### config.mk
export PLATFORM = asap7
export DESIGN_NAME = alu_cmd_sequencer
export DESIGN_NICKNAME = d
export VERILOG_FILES = /design/src/rtl/alu_cmd_sequencer.sv
export SDC_FILE = /design/constraint.sdc
export NUM_CORES = 1
export LEC_CHECK = 0
export ABC_AREA = 1
export BUFFER_PORTS_ARGS = -buffer_cell BUFx2_ASAP7_75t_R
export CAP_MARGIN = 20
export CORE_ASPECT_RATIO = 1.2
export CORE_MARGIN = 1.5
export CORE_UTILIZATION = 57
export CORNER = WC
export DETAILED_ROUTE_END_ITERATION = 7
export HOLD_SLACK_MARGIN = 15.0
export PLACE_DENSITY = 0.85
export SYNTH_ARGS = -nofsm -noshare
export SYNTH_HDL_FRONTEND = slang
export SYNTH_SLANG_ARGS = --single-unit
### constraint.sdc
# times in ps, capacitances in fF
create_clock -name clk_i -period 950 [get_ports clk_i]
set_clock_uncertainty 15 [all_clocks]
set_input_delay 190 -clock clk_i [delete_from_list [all_inputs] [get_ports clk_i]]
set_output_delay 190 -clock clk_i [all_outputs]
set_load 1 [all_outputs]
### src/rtl/alu_cmd_sequencer.sv
// Command sequencer that drives a combinational ALU with registered operands,
// waits SETTLE_CYC cycles, captures the result and holds it until consumed.
module alu_cmd_sequencer #(
  parameter int SETTLE_CYC = 1
) (
  input  logic       clk_i,
  input  logic       rst_i,
  input  logic       cmd_valid_i,
  output logic       cmd_ready_o,
  input  logic [3:0] cmd_a_i,
  input  logic [3:0] cmd_b_i,
  input  logic [3:0] cmd_sel_i,
  output logic [3:0] alu_a_o,
  output logic [3:0] alu_b_o,
  output logic [3:0] alu_sel_o,
  input  logic       alu_c_i,
  input  logic [3:0] alu_out1_i,
  input  logic [3:0] alu_out2_i,
  output logic       rsp_valid_o,
  input  logic       rsp_ready_i,
  output logic       rsp_c_o,
  output logic [3:0] rsp_out1_o,
  output logic [3:0] rsp_out2_o,
  output logic [3:0] rsp_sel_o,
  output logic       rsp_dz_o,
  output logic [7:0] op_count_o
);

  typedef enum logic [1:0] {IDLE, EXEC, RESP} state_e;

  localparam logic [3:0] LastCnt = 4'(SETTLE_CYC - 1);
  localparam logic [3:0] OpDiv   = 4'b0011;

  state_e     state_q, state_d;
  logic [3:0] settleCnt_q, settleCnt_d;
  logic [3:0] aluA_q, aluA_d;
  logic [3:0] aluB_q, aluB_d;
  logic [3:0] aluSel_q, aluSel_d;
  logic       rspC_q, rspC_d;
  logic [3:0] rspOut1_q, rspOut1_d;
  logic [3:0] rspOut2_q, rspOut2_d;
  logic [3:0] rspSel_q, rspSel_d;
  logic       rspDz_q, rspDz_d;
  logic [7:0] opCount_q, opCount_d;

  always_ff @(posedge clk_i) begin
    if (rst_i) begin
      state_q     <= IDLE;
      settleCnt_q <= '0;
      aluA_q      <= '0;
      aluB_q      <= '0;
      aluSel_q    <= '0;
      rspC_q      <= 1'b0;
      rspOut1_q   <= '0;
      rspOut2_q   <= '0;
      rspSel_q    <= '0;
      rspDz_q     <= 1'b0;
      opCount_q   <= '0;
    end else begin
      state_q     <= state_d;
      settleCnt_q <= settleCnt_d;
      aluA_q      <= aluA_d;
      aluB_q      <= aluB_d;
      aluSel_q    <= aluSel_d;
      rspC_q      <= rspC_d;
      rspOut1_q   <= rspOut1_d;
      rspOut2_q   <= rspOut2_d;
      rspSel_q    <= rspSel_d;
      rspDz_q     <= rspDz_d;
      opCount_q   <= opCount_d;
    end
  end

  // Operands stay frozen from acceptance until the next accepted command.
  always_comb begin
    state_d     = state_q;
    settleCnt_d = settleCnt_q;
    aluA_d      = aluA_q;
    aluB_d      = aluB_q;
    aluSel_d    = aluSel_q;
    rspC_d      = rspC_q;
    rspOut1_d   = rspOut1_q;
    rspOut2_d   = rspOut2_q;
    rspSel_d    = rspSel_q;
    rspDz_d     = rspDz_q;
    opCount_d   = opCount_q;
    case (state_q)
      IDLE: begin
        if (cmd_valid_i) begin
          aluA_d      = cmd_a_i;
          aluB_d      = cmd_b_i;
          aluSel_d    = cmd_sel_i;
          settleCnt_d = '0;
          state_d     = EXEC;
        end
      end
      EXEC: begin
        settleCnt_d = settleCnt_q + 4'd1;
        if (settleCnt_q == LastCnt) begin
          rspC_d    = alu_c_i;
          rspOut1_d = alu_out1_i;
          rspOut2_d = alu_out2_i;
          rspSel_d  = aluSel_q;
          rspDz_d   = (aluSel_q == OpDiv) && (aluB_q == 4'b0000);
          state_d   = RESP;
        end
      end
      RESP: begin
        if (rsp_ready_i) begin
          opCount_d = opCount_q + 8'd1;
          state_d   = IDLE;
        end
      end
      default: state_d = IDLE;
    endcase
  end

  assign cmd_ready_o = (state_q == IDLE);
  assign rsp_valid_o = (state_q == RESP);
  assign alu_a_o     = aluA_q;
  assign alu_b_o     = aluB_q;
  assign alu_sel_o   = aluSel_q;
  assign rsp_c_o     = rspC_q;
  assign rsp_out1_o  = rspOut1_q;
  assign rsp_out2_o  = rspOut2_q;
  assign rsp_sel_o   = rspSel_q;
  assign rsp_dz_o    = rspDz_q;
  assign op_count_o  = opCount_q;

endmodule

==> results of run 1 <==
## cells in the final DEF (no fill, tap or decap)
| master | netlist | layout |
|---|---|---|
| BUFx2 | 4 | 66 |
| INVx1 | 52 | 51 |
| DFFHQNx1 | 40 | 40 |
| OA21x2 | 27 | 27 |
| OAI21x1 | 19 | 19 |
| AOI21x1 | 19 | 19 |
| NOR2x1 | 14 | 14 |
| NAND2x1 | 11 | 11 |
| AND2x2 | 7 | 7 |
| AND3x1 | 5 | 5 |
| NAND3x1 | 3 | 3 |
| NOR3x1 | 3 | 3 |
| NOR2x2 | 2 | 2 |
| AO21x1 | 2 | 2 |
| INVx3 | 1 | 2 |
| INVx4 | 1 | 1 |
| INVx2 | 0 | 1 |
| NAND2x2 | 1 | 1 |
| AOI211x1 | 1 | 1 |
| OR3x1 | 1 | 1 |
| OA211x2 | 1 | 1 |
| BUFx10 | 0 | 1 |
## cells in the mapped netlist, drive strengths merged
master	count	area [sq um]
NAND3	3	0.481
DFFHQN	40	11.7
NOR3	3	0.481
AO21	2	0.175
INV	54	2.43
OAI21	19	2.22
NAND2	12	1.11
AOI211	1	0.175
AND2	7	0.612
OA21	27	2.76
OA211	1	0.117
BUF	9	0.904
OR3	1	0.0875
AND3	5	0.437
AOI21	19	2.22
NOR2	16	1.52
## state kept, by name, indices dropped and copies added (netlist names), 4 cells and up
signal,count
op_count_o,8
rsp_sel_o,4
alu_a_o,4
settleCnt_q,4
rsp_out1_o,4
alu_sel_o,4
rsp_out2_o,4
alu_b_o,4
## metal layers
layer  wire length, microns  track usage, %
M2                      174            11.8
M3                      221            12.4
M4                       57            4.26
M5                       24            2.05
M6                        0               0
M7                        0               0
## final cells by class
class                      instances  area [sq um]
inverter                          54          2.45
tap                               54          1.57
clock buffer                       7         0.642
timing repair buffer              60          4.37
multi-input combinational        116          12.4
clock inverter                     1        0.0729
fill                             271          12.5
sequential                        40          11.7
## cell families (layout without fill, tap and decap cells)
logic type | after synthesis | after routing
AND/OR/NAND/NOR | 47 | 47
flip-flops | 40 | 40
buffers and inverters | 63 | 122
AO/OA/AOI/OAI | 69 | 69
## path summary, 6_finish.rpt
path | slack [ps] | end
max | 445 | rsp_valid_o
min | 70 | rsp_sel_o[3]
max reg2reg | 534 | rsp_out1_o[3]
min reg2reg | 70 | rsp_sel_o[3]
## power groups by stage
stage | Clock [mW] | Sequential [mW] | Combinational, mW
after global routing | 0.0227 | 0.0446 | 0.0183
final | 0.0214 | 0.0444 | 0.0172
after CTS | 0.0216 | 0.0445 | 0.0175
after detailed placement | 0 | 0.0461 | 0.0174
after floorplan | 0 | 0.0460 | 0.0131
after global placement | 0 | 0.0461 | 0.0173
## metrics by stage
stage	power [mW]	cells	setup slack [ps]
floorplan	0.0590	219	525
global placement	0.0634	324	440
detailed placement	0.0635	324	438
CTS	0.0835	332	442
global route	0.0856	332	431
finish	0.0831	332	445
==> impl_metrics.csv, run 1 <==
group,metric,value,unit
floorplanning,rows,27,
critical_path,crit_fanout,6,
detailed_routing,firstDrtPassIters,3,
power,peakVddDrop,718,uV
cells_and_area,diodes,0,
detailed_routing,wl_per_cell,1.44,microns
global_routing,grt_overflow,0,
status,status,"finished, final reports clean",
timing,hold_viol_final,0,
synth,ys_warn_count,1,
critical_path,worstPathArrival,300,ps
synth,synthAdderAreaFrac,0,%
detailed_routing,vias,1838,
critical_path,startpoint_type,"register",
critical_path,rr_startpoint,"state_q[1]",
global_routing,grt_max_degree,34,
critical_path,rr_worst_depth,6,
critical_path,worst_path_max_delay_cell,"DFFHQNx1",
synth,synthXorXnorAreaFrac,0,%
timing,rsz0062_at_grt,"no",
floorplanning,die_h,10.6,microns
cts,ctsHoldBuffers,0,
floorplanning,dieArea,98.8,sq um
cts,cts_resized,0,
timing,setup_viol,0,
detailed_routing,routed_via_density,5.54,
placement,dp_hpwl,386,microns
floorplanning,initial_utilization,60.0,%
cells_and_area,drive_gt1_share,39.2,%
cts,cts_made_buffers,5,
cts,cts_tree,"built",
cts,root_buffer,"BUFx2",
critical_path,end_kind,"primary output",
power,pwr-share-clk,25.8,%
cells_and_area,layout.nets,302,
power,p_int,0.0598,mW
detailed_routing,routed_wl,478,microns
hold_path,worstHoldStart,"alu_sel_o[3]",
floorplanning,die_w,9.33,microns
timing,slew_headroom,20.6,%
critical_path,criticalPathCategory,"register to primary output",
placement,dpl-instance-area,32.4,sq um
synth,syn-num-nets,244,
timing,hold_slack,70.1,ps
critical_path,crit_start,"state_q[0]",
critical_path,critPathMaxStageDelay,123,ps
critical_path,cp_cell_sequence,"INVx1 > NOR2x1 > BUFx2",
synth,ys_ff_latch,40,
detailed_routing,remaining_drc_errors,0,
cells_and_area,final_area,33.2,sq um
detailed_routing,drtAntennaViolNets,0,
timing,fin_setup_tns,0,ps
synth,syn_area,27.4,sq um
global_routing,track_usage,6.23,%
timing,min_period,505,ps
hold_path,min_path_cells,1,
power,seqPwrFrac,53.5,%
synth,synthDistinctLibCells,22,
floorplanning,ios,61,
timing,fmax,1.98,GHz
cts,clock_latency,79,ps
flow_run,drv_cap,0,
cells_and_area,utilization,72.6,%
global_routing,grt_pass1_vias,1855,
power,p_sw,0.0229,mW
power,swShare,27.6,%
synth,avgSynthCellArea,0.125,sq um
power,comb_power_share,20.8,%
critical_path,cp_data_required_time,745,ps
placement,gp_congestion,0.517,
timing,period_share,53.1,%
timing,worst_pin_slew,254,ps
cts,clock-sinks,40,
cells_and_area,area_growth,21.1,%
synth,yosys.area_share.simple,17.3,%
placement,portBuffers,60,
synth,syn_inst,219,
power,p_leak,398,nW
synth,ys_seq_area_share,42.6,%
cts,htreeDepth,2,
cts,clk_pin_slew,57,ps
synth,synth_compound_area_share,28.0,%
floorplanning,core,45.7,sq um
cts,cts_buffer_depth,2,
power,power.density,2510,mW/mm^2
cts,post-cts-setup-buffers,0,
synth,synth_comb_area_leader,"compound AO/OA/AOI/OAI gates",
timing,maxSlewViolCount,0,
global_routing,grt_pass1_wl,804,microns
critical_path,critPathBufInv,2,
detailed_routing,drt-initial-drc-count,35,
critical_path,crit_family,"flip-flops",
critical_path,cp.depth,3,
hold_path,holdCritPathClass,"register to register",
Power figures use the tool's default switching activity.
==> run 2: changes to the inputs <==
--- a/config.mk
+++ b/config.mk
@@ -5,16 +5,16 @@
 export SDC_FILE = /design/constraint.sdc
 export NUM_CORES = 1
 export LEC_CHECK = 0
-export ABC_AREA = 1
+export ABC_AREA = 0
 export BUFFER_PORTS_ARGS = -buffer_cell BUFx2_ASAP7_75t_R
 export CAP_MARGIN = 20
 export CORE_ASPECT_RATIO = 1.2
 export CORE_MARGIN = 1.5
-export CORE_UTILIZATION = 57
+export CORE_UTILIZATION = 48
 export CORNER = WC
 export DETAILED_ROUTE_END_ITERATION = 7
 export HOLD_SLACK_MARGIN = 15.0
-export PLACE_DENSITY = 0.85
+export PLACE_DENSITY = 0.75
 export SYNTH_ARGS = -nofsm -noshare
 export SYNTH_HDL_FRONTEND = slang
 export SYNTH_SLANG_ARGS = --single-unit
==> constraint.sdc (replaced) <==
# times in ps, capacitances in fF
create_clock -name clk_i -period 437 [get_ports clk_i]
set_clock_uncertainty 15 [all_clocks]
set_input_delay 87.4 -clock clk_i [delete_from_list [all_inputs] [get_ports clk_i]]
set_output_delay 87.4 -clock clk_i [all_outputs]
set_load 1 [all_outputs]
==> run 2 against run 1 <==
Non-clock buffer count grew 5; synthesized cell count rose by 5.5%; worst hold slack lost 40 ps; highest routed layer unchanged; largest power group unchanged.
==> impl_metrics.csv, run 2 <==
group,metric,value,unit
detailed_routing,vias,1959,
cts,cts_tree,"built",
placement,dp_hpwl,413,microns
placement,place_inst,314,
synth,ys_warn_count,1,
synth,synth_flop_cell,"DFFHQNx1",
hold_path,holdCritPathClass,"primary input to register",
synth,synthDistinctLibCells,27,
synth,yosysMostFrequentCell,"INVx1",
critical_path,rr_worst_depth,5,
cells_and_area,final_common_cell,"BUFx2",
timing,rsz0062_at_grt,"no",
critical_path,crit_fanout,8,
synth,avgSynthCellArea,0.125,sq um
hold_path,worstHoldStart,"cmd_sel_i[1]",
timing,fmax,2.42,GHz
critical_path,cp_data_required_time,335,ps
synth,synth_top_area_share,40.5,%
timing,maxSlewViolCount,0,
detailed_routing,remaining_drc_errors,0,
cells_and_area,diodes,0,
floorplanning,die_w,10.1,microns
synth,syn-num-nets,256,
synth,ys_ff_latch,40,
floorplanning,initial_utilization,50.6,%
synth,syn_inst,231,
cells_and_area,layout_common_cells,"BUFx2 (69), INVx1 (42), DFFHQNx1 (39), OA211x2 (28), AO21x1 (18)",
global_routing,track_usage,5.83,%
cts,clock-sinks,40,
placement,dpl-instance-area,31.2,sq um
hold_path,min_path_cells,2,
detailed_routing,firstDrtPassIters,3,
timing,fin_setup_tns,0,ps
critical_path,startpoint_type,"register",
synth,synth_top_cell_by_area,"DFFHQNx1",
cts,cts_made_buffers,5,
synth,syn_area,28.8,sq um
critical_path,rr_startpoint,"state_q[0]",
synth,ys_seq_area_share,40.5,%
floorplanning,die_h,11.5,microns
power,p_leak,400,nW
timing,slew_headroom,55.8,%
placement,gp_congestion,0.524,
floorplanning,ios,61,
floorplanning,core,56.9,sq um
status,status,"finished, final reports clean",
critical_path,crit_start,"state_q[0]",
global_routing,grt_max_degree,22,
cells_and_area,final_area,32.1,sq um
power,peakVddDrop,1530,uV
floorplanning,dieArea,116,sq um
cts,htreeDepth,2,
cells_and_area,drive_gt1_share,48.9,%
global_routing,grt_pass1_vias,1912,
power,power.density,6260,mW/mm^2
critical_path,worstPathArrival,310,ps
global_routing,grt_overflow,0,
cells_and_area,area_growth,11.7,%
flow_run,drv_cap,0,
placement,portBuffers,60,
timing,min_period,413,ps
timing,worst_pin_slew,141,ps
cells_and_area,largest_reg_flops,8,
cts,cts_buffer_depth,2,
critical_path,end_kind,"primary output",
synth,ys_async_sr_fraction,0,%
cells_and_area,final_cells,324,
detailed_routing,drtAntennaViolNets,0,
timing,setup_viol,0,
timing,period_share,94.5,%
detailed_routing,wl_per_cell,1.69,microns
synth,synthTopCellsByArea,"DFFHQNx1 (41%), OA211x2 (11%), INVx1 (6.4%)",
detailed_routing,routed_via_density,6.05,
synth,ys_top_cells_by_count,"INVx1 (42), DFFHQNx1 (40), OA211x2 (28)",
cts,root_buffer,"BUFx2",
cts,clk_pin_slew,58,ps
critical_path,criticalPathCategory,"register to primary output",
detailed_routing,drt-initial-drc-count,29,
cells_and_area,layout.nets,288,
global_routing,grt_pass1_wl,877,microns
critical_path,r2r_end,"op_count_o[1]",
timing,hold_viol_final,0,
hold_path,min_to,"alu_sel_o[1]",
cts,clock_latency,81,ps
detailed_routing,routed_wl,549,microns
critical_path,regToRegSetupSlack,54,ps
floorplanning,rows,30,
[run 2: cell count changes in the layout (fill, tap and decap cells not counted), sizes merged, moves of 6 or more]
cell,before,now
NAND2,12,6
OR2,0,13
INV,55,44
AOI21,19,3
AO21,2,18
NOR2,16,2
OA211,1,28
OA21,27,5
OAI21,19,1
[run 2: cell type report]
type,count,area [sq um]
sequential,40,11.7
clock buffer,7,0.642
inverter,43,1.91
timing repair buffer,65,4.77
fill,328,24.7
multi-input combinational,108,11.3
tap,60,1.75
clock inverter,1,0.0729
[run 2: critical path: stages, from the launching register on]
cell      delay, ps
DFFHQNx1        133
AND2x2           62
BUFx2            33
[run 2: worst max path at each step]
stage                     end  slack [ps]  cells past startpoint
4_1_cts           rsp_valid_o          23                      2
6_report          rsp_valid_o          24                      2
3_3_place_gp   settleCnt_q[2]          64                      5
3_5_place_dp   settleCnt_q[2]          63                      5
2_1_floorplan    rsp_sel_o[3]          84                      6
5_1_grt           rsp_valid_o           9                      2
[run 2: cell families (layout without fill, tap and decap cells)]
| kind of cell | after synthesis | count (layout) | synth area share (%) |
|---|---|---|---|
| XOR/XNOR | 2 | 2 | 1.12 |
| flip-flops | 40 | 40 | 40.5 |
| AND/OR/NAND/NOR | 49 | 49 | 16.6 |
| AO/OA/AOI/OAI | 57 | 57 | 21.6 |
| buffers and inverters | 83 | 116 | 20.2 |
[run 2: power breakdown]
part / switching [mW] / internal, mW / total [mW]
combinational: 0.0239 / 0.0291 / 0.0533
clock: 0.0277 / 0.0192 / 0.0469
sequential: 0.00361 / 0.0972 / 0.101
total: 0.0553 / 0.146 / 0.201
[run 2: repair_timing]
action,in CTS,in global routing
hold buffers,1,0
setup buffers,1,0
resized for setup,1,0
endpoints found under the hold margin,3,0
setup endpoints to repair,1,0
[run 2: metrics by stage]
| step | power [mW] | hold WS [ps] | util [%] | worst slack (ps) |
|---|---|---|---|---|
| finish | 0.201 | 30.5 | 56.5 | 24.1 |
| global route | 0.208 | 21.5 | 56.5 | 9.23 |
| CTS | 0.202 | 28.6 | 56.5 | 23.2 |
| detailed placement | 0.158 | 93.5 | 54.9 | 62.5 |
| global placement | 0.157 | 90.2 | 54.9 | 64.0 |
| floorplan | 0.157 | 85.5 | - | 84.2 |
[run 2: per-layer routing]
metal | track usage, % | wire (microns) | vias to the layer above
M6 | 0 | 0 | 0
M1 | - | - | 805
M4 | 3.17 | 65 | 30
M3 | 10.7 | 243 | 112
M5 | 2.18 | 24 | 0
M2 | 12.6 | 216 | 1012
M7 | 0 | 0 | -
